==> src/rtl/ex_mem_stage_pkg.sv <==
// ex_mem_stage_pkg
// Shared definitions for the EX/MEM pipeline stage.
//   state_t  : trap FSM encoding (RUN, TRAP)
//   EXC_OV   : exception code reported for signed arithmetic overflow
//   entry_t  : one buffered instruction (result, store data, pc, dest, controls)
//   ENTRY_W  : packed width of entry_t, used to size the generic buffer
package ex_mem_stage_pkg;

   typedef enum logic {
      RUN  = 1'b0,
      TRAP = 1'b1
   } state_t;

   localparam logic [4:0] EXC_OV = 5'd12;

   typedef struct packed {
      logic [31:0] result;
      logic [31:0] store_data;
      logic [31:0] pc;
      logic [4:0]  dest_reg;
      logic        reg_write;
      logic        mem_read;
      logic        mem_write;
   } entry_t;

   localparam int ENTRY_W = $bits(entry_t);

endpackage

==> src/rtl/ex_mem_stage_skid_buf.sv <==
// ex_mem_stage_skid_buf
// Two-entry valid/ready buffer (main + skid), generic over payload width W.
// Ports:
//   clk, rst_n          clock, synchronous active-low reset
//   clear               drop every held entry next cycle
//   in_valid/in_ready   upstream handshake; in_ready depends only on held count
//   in_data [W]         payload written on an accepted transfer
//   out_valid/out_ready downstream handshake
//   out_data [W]        oldest held entry (stable until popped)
module ex_mem_stage_skid_buf
   import ex_mem_stage_pkg::*;
#(
   parameter int W     = ENTRY_W,
   parameter int DEPTH = 2
) (
   input  logic         clk,
   input  logic         rst_n,
   input  logic         clear,
   input  logic         in_valid,
   output logic         in_ready,
   input  logic [W-1:0] in_data,
   output logic         out_valid,
   input  logic         out_ready,
   output logic [W-1:0] out_data
);

   localparam int            CW   = $clog2(DEPTH + 1);
   localparam logic [CW-1:0] FULL = CW'(DEPTH);

   logic [CW-1:0] count;
   logic [W-1:0]  head;
   logic [W-1:0]  tail;
   logic          push;
   logic          pop;

   // Ready is a decode of the registered count only, so there is no
   // combinational path from out_ready back to in_ready.
   assign in_ready  = (count != FULL);
   assign out_valid = (count != '0);
   assign out_data  = head;
   assign push      = in_valid && in_ready;
   assign pop       = out_valid && out_ready;

   // Head always holds the oldest entry; tail is the skid slot that only
   // fills when a push arrives while head is still waiting. A simultaneous
   // push and pop with one entry held refills head directly (no bubble).
   always_ff @(posedge clk) begin
      if (!rst_n) begin
         count <= '0;
         head  <= '0;
         tail  <= '0;
      end else if (clear) begin
         count <= '0;
      end else begin
         case ({push, pop})
            2'b10: begin
               if (count == '0) head <= in_data;
               else             tail <= in_data;
               count <= count + CW'(1);
            end
            2'b01: begin
               head  <= tail;
               count <= count - CW'(1);
            end
            2'b11: begin
               if (count == CW'(1)) begin
                  head <= in_data;
               end else begin
                  head <= tail;
                  tail <= in_data;
               end
            end
            default: ;
         endcase
      end
   end

endmodule

==> src/rtl/ex_mem_stage.sv <==
// ex_mem_stage
// EX/MEM pipeline register with a two-entry skid buffer and overflow trap.
// Ports:
//   clk, rst_n                      clock, synchronous active-low reset
//   in_valid / in_ready             execute-side handshake
//   alu_rd, alu_overflow, ovf_en    result and overflow qualification
//   pc, store_data, dest_reg        instruction data
//   reg_write, mem_read, mem_write  control bits
//   flush                           kill held and incoming entries
//   out_valid / out_ready           memory-side handshake
//   out_*                           buffered entry presented downstream
//   exc_valid, exc_epc, exc_code    one-cycle overflow exception report
module ex_mem_stage
   import ex_mem_stage_pkg::*;
#(
   parameter logic [4:0] OVF_CODE = EXC_OV,
   parameter int         DEPTH    = 2
) (
   input  logic        clk,
   input  logic        rst_n,
   input  logic        in_valid,
   output logic        in_ready,
   input  logic [31:0] alu_rd,
   input  logic        alu_overflow,
   input  logic        ovf_en,
   input  logic [31:0] pc,
   input  logic [31:0] store_data,
   input  logic [4:0]  dest_reg,
   input  logic        reg_write,
   input  logic        mem_read,
   input  logic        mem_write,
   input  logic        flush,
   output logic        out_valid,
   input  logic        out_ready,
   output logic [31:0] out_alu_result,
   output logic [31:0] out_store_data,
   output logic [31:0] out_pc,
   output logic [4:0]  out_dest_reg,
   output logic        out_reg_write,
   output logic        out_mem_read,
   output logic        out_mem_write,
   output logic        exc_valid,
   output logic [31:0] exc_epc,
   output logic [4:0]  exc_code
);

   state_t state;
   state_t state_next;
   logic   buf_ready;
   logic   buf_push;
   logic   ovf_hit;
   logic   traps;
   entry_t in_entry;
   entry_t out_entry;

   // A trapping instruction still travels downstream so the memory stage
   // sees it, but it must not write anything architecturally.
   assign traps = ovf_en && alu_overflow;

   always_comb begin
      in_entry            = '0;
      in_entry.result     = alu_rd;
      in_entry.store_data = store_data;
      in_entry.pc         = pc;
      in_entry.dest_reg   = dest_reg;
      in_entry.reg_write  = reg_write && !traps;
      in_entry.mem_read   = mem_read  && !traps;
      in_entry.mem_write  = mem_write && !traps;
   end

   // Trap state register.
   always_ff @(posedge clk) begin
      if (!rst_n) state <= RUN;
      else        state <= state_next;
   end

   // In TRAP everything offered is swallowed (ready held high, nothing
   // stored) until a flush redirects the pipeline. Flush overrides every
   // other event, including a same-cycle overflowing accept.
   always_comb begin
      state_next = state;
      in_ready   = buf_ready;
      buf_push   = 1'b0;
      ovf_hit    = 1'b0;
      case (state)
         RUN: begin
            buf_push = in_valid && buf_ready && !flush;
            ovf_hit  = buf_push && traps;
            if (ovf_hit) state_next = TRAP;
         end
         TRAP: begin
            in_ready = 1'b1;
         end
         default: ;
      endcase
      if (flush) state_next = RUN;
   end

   // Exception report: a single-cycle pulse following the overflowing
   // accept. A second pulse cannot follow because TRAP discards input.
   always_ff @(posedge clk) begin
      if (!rst_n) begin
         exc_valid <= 1'b0;
         exc_epc   <= 32'd0;
         exc_code  <= 5'd0;
      end else begin
         exc_valid <= ovf_hit;
         if (ovf_hit) begin
            exc_epc  <= pc;
            exc_code <= OVF_CODE;
         end
      end
   end

   ex_mem_stage_skid_buf #(
      .W     (ENTRY_W),
      .DEPTH (DEPTH)
   ) u_buf (
      .clk       (clk),
      .rst_n     (rst_n),
      .clear     (flush),
      .in_valid  (buf_push),
      .in_ready  (buf_ready),
      .in_data   (in_entry),
      .out_valid (out_valid),
      .out_ready (out_ready),
      .out_data  (out_entry)
   );

   assign out_alu_result = out_entry.result;
   assign out_store_data = out_entry.store_data;
   assign out_pc         = out_entry.pc;
   assign out_dest_reg   = out_entry.dest_reg;
   assign out_reg_write  = out_entry.reg_write;
   assign out_mem_read   = out_entry.mem_read;
   assign out_mem_write  = out_entry.mem_write;

endmodule

==> config.mk <==
export PLATFORM = ihp-sg13g2
export DESIGN_NAME = ex_mem_stage
export DESIGN_NICKNAME = d
export VERILOG_FILES = /design/src/rtl/ex_mem_stage_pkg.sv /design/src/rtl/ex_mem_stage_skid_buf.sv /design/src/rtl/ex_mem_stage.sv
export SDC_FILE = /design/constraint.sdc
export NUM_CORES = 1
export LEC_CHECK = 0
export BUFFER_PORTS_ARGS = -buffer_cell sg13g2_buf_4
export CAP_MARGIN = 0
export CORE_MARGIN = 22
export CORE_UTILIZATION = 40
export DETAILED_ROUTE_END_ITERATION = 6
export GPL_TIMING_DRIVEN = 0
export SETUP_SLACK_MARGIN = 0.5
export SYNTH_ARGS = -nofsm -noshare
export SYNTH_HDL_FRONTEND = slang
export SYNTH_SLANG_ARGS = --single-unit
==> constraint.sdc <==
create_clock -name clk -period 3.1 [get_ports clk]
set_input_delay 0.31 -clock clk [delete_from_list [all_inputs] [get_ports clk]]
set_output_delay 0.31 -clock clk [all_outputs]
set_load 0.03 [all_outputs]
-- Word-level counts from Yosys, hierarchy flattened
Cells that the tools add are included.
- register bits after elaboration: 245
- bits in latches: 0
- memory bits (writable): 0
- ROM bits: 0
- memories: 0
- add/subtract/negate cells: 2
- multiply operators: 0
- divide/modulo/power cells: 0
- $lt $le $gt $ge: 0
- equality and inequality tests: 8
- shift-type cells: 0
- muxes and demuxes: 12
- bitwise logic cells: 2
- reductions and logical operators: 19
- operators by type and width (cell ; count):
    $mux W104 ; 4
    $pmux W104 S3 ; 1
    $pmux W104 S2 ; 1
    $logic_and A1 B1 Y1 ; 9
    $ne A2 B2 Y1 const B ; 3
    $reduce_bool A2 Y1 ; 3
    $mux W1 ; 5
    $eq A2 B1 Y1 const B ; 2
    $eq A2 B2 Y1 const B ; 2
    $pmux W2 S2 ; 1
    $reduce_and A4 Y1 ; 1
    $reduce_and A3 Y1 ; 1
    $reduce_bool A3 Y1 ; 1
    $add A2 B1 Y2 const B ; 1
    $logic_not A1 Y1 ; 2
    $logic_not A2 Y1 ; 1
    $ne A2 B1 Y1 const B ; 1
    $not A1 Y1 ; 2
    $reduce_or A2 Y1 ; 1
    $sub A2 B1 Y2 const B ; 1

-- Longest topological paths before layout
- word-level depth: 8
- mapped depth: 9

-- Cells and area by module
Synthesis repeated with hierarchy kept, for this count alone.
- cells, all modules: 1122
- area, all modules: 22211.6 um2
- modules (own cells, without submodules) (module ; times used ; cells an instance ; area an instance (um2) ; sequential area each (um2)):
    ex_mem_stage_skid_buf ; 1 ; 959 ; 19011.0 ; 10287.6
    ex_mem_stage ; 1 ; 163 ; 3200.6 ; 1714.6

-- Worst setup path after synthesis
Ideal clock, no wire load.
- path type: register -> register
- start point: register u_buf.count[1]
- end point: register u_buf.head[53] (netlist: u_buf.out_data[53])
- setup time: 139 ps
- arrival: 1107 ps
- data required time: 2961 ps
- setup slack: 1855 ps
- cell stages (with the launch flop): 10
- path buffers: 5
- period minus slack after synthesis: 1245 ps
- cells stage by stage: dfrbpq_1 > buf_8 > or2_1 > nand2b_1 > buf_4 > a21o_1 > buf_4 > buf_8 > buf_4 > a221oi_1
- RTL lines (item ; line ; RTL):
    start: declaration ; ex_mem_stage_skid_buf.sv:30 ; logic [CW-1:0] count;
    start signal: assignment ; ex_mem_stage_skid_buf.sv:59 ; count <= count + CW'(1);
    start signal: assignment ; ex_mem_stage_skid_buf.sv:63 ; count <= count - CW'(1);
    $reduce_bool A2 Y1 (*) ; ex_mem_stage_skid_buf.sv:39 ; assign out_valid = (count != '0);
    named net out_valid ; ex_mem_stage.sv:33 ; output logic out_valid,
    $logic_and A1 B1 Y1 (*) ; ex_mem_stage_skid_buf.sv:42 ; assign pop = out_valid && out_ready;
    $eq A2 B2 Y1 / $eq A2 B1 Y1 (equally long branches) ; ex_mem_stage_skid_buf.sv:55 ; case ({push, pop})
    $ne A2 B1 Y1 (no line) / $reduce_bool A3 Y1 (equally long branches) ; -- ;
    $reduce_and A3 Y1 (no line) ; -- ;
    end signal: assignment ; ex_mem_stage_skid_buf.sv:57 ; if (count == '0) head <= in_data;
    end signal: assignment ; ex_mem_stage_skid_buf.sv:62 ; head <= tail;
    end signal: assignment ; ex_mem_stage_skid_buf.sv:67 ; head <= in_data;
    end: declaration ; ex_mem_stage_skid_buf.sv:31 ; logic [W-1:0] head;
The timed path passes the listed nets; every way through them passes the cells marked *.
A chain may end at the register's enable or synchronous reset.

-- Worst setup path after layout
- start point: input port flush
- end point: register u_buf.tail[17]
- longest elaborated chain between the ends: 7
- ends and longest elaborated chain (item ; line ; RTL):
    start: declaration ; ex_mem_stage.sv:32 ; input logic flush,
    $logic_not A1 Y1 ; ex_mem_stage.sv:87 ; buf_push = in_valid && buf_ready && !flush;
    $logic_and A1 B1 Y1 ; ex_mem_stage.sv:87 ;
    $mux W1 ; ex_mem_stage.sv:85 ; case (state)
    $logic_and A1 B1 Y1 ; ex_mem_stage_skid_buf.sv:41 ; assign push = in_valid && in_ready;
    $eq A2 B2 Y1 ; ex_mem_stage_skid_buf.sv:55 ;
    $ne A2 B2 Y1 (no line) / $reduce_bool A2 Y1 (equally long branches) ; -- ;
    $reduce_and A4 Y1 (no line) ; -- ;
    end signal: assignment ; ex_mem_stage_skid_buf.sv:58 ; else tail <= in_data;
    end signal: assignment ; ex_mem_stage_skid_buf.sv:70 ; tail <= in_data;
    end: declaration ; ex_mem_stage_skid_buf.sv:32 ; logic [W-1:0] tail;
Several ways; a longest one is shown, not always the timed one.

==> results.toml <==
[synthesis]
yosys.cell_count.top_type = "dfrbpq_1"
ys_ff_latch = 245
ys_top_cells_by_count = "dfrbpq_1 (245), nand2_1 (235), a221oi_1 (208)"
yosys.area.top_type = "dfrbpq_1"
synth_cells = 1243
synthFlopType = "dfrbpq_1"
seq_area_frac_synth = 0.5557
synth.distinct_cells = 25
synth_top_area_share = 0.5557
ys_warn_count = 1
avgSynthCellArea_um2 = 17.37
synth_area_mm2 = 0.02160
ys_top_cells_by_area = "dfrbpq_1 (56%), a221oi_1 (14%), nand2_1 (7.9%), nand2b_1 (5.9%), a21oi_1 (5.8%)"

[grt]
top_usage_layer = "Metal2"
grt_pass1_vias = 11790
use_metal4 = 0.0006782
grt_pass1_wl_um = 89430
overflow = 0
globalRoutemetal3Util = 0.1650
antenna_found_initial = 0
use_metal2 = 0.2518
grt_max_degree = 9
grt.total_usage = 0.1021

[final_layout]
design_area_mm2 = 0.02960
layout.nets = 2016
fin_cells = 1905
antenna_cells = 0
fin_util = 0.5537
drive_above_1_share = 0.1990
fill_cells = 2971
syn2layout_area_growth_pct = 37.05

[floorplan]
start_util = 0.4040
die_h_um = 276.4
taps = 0
fp-row-count = 61
die-area_mm2 = 0.07637
pin_count = 255
die_w_um = 276.4
core_area_mm2 = 0.05346

[detailed_routing]
drtIter0Drc = 568
antenna_left = 0
drc = 0
routed-via-count = 11150
drt_wl_total_um = 60370
wire_per_inst_um = 31.69
viasPerCell = 5.854
first_pass_iters = 5

[critical_path]
max_stage_delay_ns = 0.31
crit_chain = "buf_8, buf_1, nand2b_2, nor4_2, buf_4, buf_1, buf_8, buf_1, buf_4, buf_1, nand2_1, a21oi_1"
required_ns = 3.26
crit_type = "in -> reg"
critPathBufInv = 8
worstPathArrival_ns = 2.45
crit_path_frequent_cell = "buf_1"
cp-end-kind = "flop"
crit_fanout = 8
startpoint_type = "input pin"
cp_top_family = "buffers and inverters"
cpMaxStageDelayCell = "buf_1"

[clock_network]
numClockSinks = 245
clockBufferDepth = 3
numCtsBuffers = 40
h-tree-depth = 3
clk_pin_slew_ns = 0.03
cts_root_buf = "buf_8"
clock_latency_ns = 0.29
cts.repair.resized = 0
cts_tree = "built"
postCtsSetupBuffers = 0
hold_buffers = 0

[sta]
finalClockSkew_ns = 0.006732
slew_violations = 0
fmax_ghz = 0.4369
setup_viol = 0
drv_fanout = 0
fin_ws_ns = 0.8110
relSlewSlack = 0.8570
grt_setup_unrepaired = "no"
setup_tns_ns = 0
hold_viol_final = 0
period_minus_slack_ns = 2.289
worst_pin_slew_ns = 0.3586
fin_crit_sh = 0.7384

[place]
dp_slack_ns = 0.4922
gp_congestion = 0.5529
dpl.hpwl_um = 48420
placed_cell_area_mm2 = 0.02791
dp_cells = 1863
io_buffers = 250

[worst_hold_path]
min_path_type = "in -> reg"

[power_and_ir_drop]
p_leak_nw = 1670
p_per_area_mw_per_mm2 = 266.2
irDropWorstVdd_mv = 14.67

[run_status]
status = "finished clean"

[run]
cap_violations = 0
[per-layer routing]
metal	wire length, µm	up-vias
Metal5	0	-
Metal4	1624	0
Metal3	27260	220
Metal2	31480	5274
Metal1	-	5657
[stage by stage]
step	total power, W	hold WS, ns
3_5_place_dp	0.005214	0.2903
5_1_grt	0.008086	0.1546
2_1_floorplan	0.004839	0.2806
6_report	0.007879	0.1942
3_3_place_gp	0.005172	0.2860
4_1_cts	0.007905	0.1661
[state kept, by name (all words and copies together), names as in the netlist]
name / cells
state: 1
u_buf.out_data: 104
exc_code: 1
exc_epc: 32
u_buf.count: 2
u_buf.tail: 104
exc_valid: 1
[worst min-delay path: cells and delay by family]
| kind | cells | cell delay [ns] |
|---|---|---|
| AO/OA/AOI/OAI | 1 | 0.05 |
| buffers and inverters | 1 | 0.06 |
| AND/OR/NAND/NOR | 1 | 0.03 |
[path summary, 6_finish.rpt]
path	end	cells after the start	slack (ns)	start
setup / recovery	u_buf.tail[17]	12	0.81	flush
hold / removal	u_buf.tail[51]	3	0.19	store_data[11]
setup reg to reg	u_buf.tail[17]	11	0.90	state
hold reg to reg	u_buf.out_data[9]	2	0.30	u_buf.tail[9]
[cell families (layout without fill, tap and decap cells)]
logic type | after synthesis | in the layout | share of synthesized area
other | 2 | 248 | 0.0006721
DFF | 245 | 245 | 0.5557
muxes | 1 | 1 | 0.0008401
AOI/OAI and AO/OA | 355 | 355 | 0.2020
and+or+nand+nor | 397 | 397 | 0.1483
buffers and inverters | 243 | 659 | 0.09250
[area by class of cell]
class / count / area [µm²] / share of cell area
timing repair buffer: 374 / 4529 / 0.1530
clock buffer: 42 / 1687 / 0.05701
buffer: 135 / 1410 / 0.04763
sequential: 245 / 12000 / 0.4055
inverter: 108 / 587.9 / 0.01986
multi-input combinational: 753 / 7582 / 0.2562
tie: 248 / 1800 / 0.06081
[report_power, final]
part	internal [W]	switching, W	total, W
sequential	0.00443	0.0000441	0.00447
clock	0.00173	0.000963	0.00270
combinational	0.000293	0.000415	0.000708
[cell usage in the layout (no fill, tap or decap), drive strengths merged, types with 4 or more instances in the layout]
master  count
a21oi     139
a221oi    208
buf       551
dfrbpq    245
inv       108
nand2     235
nand2b    141
nand3       6
nor2b       4
o21ai       5
tiehi     245
(Power assumes the default switching activity.)
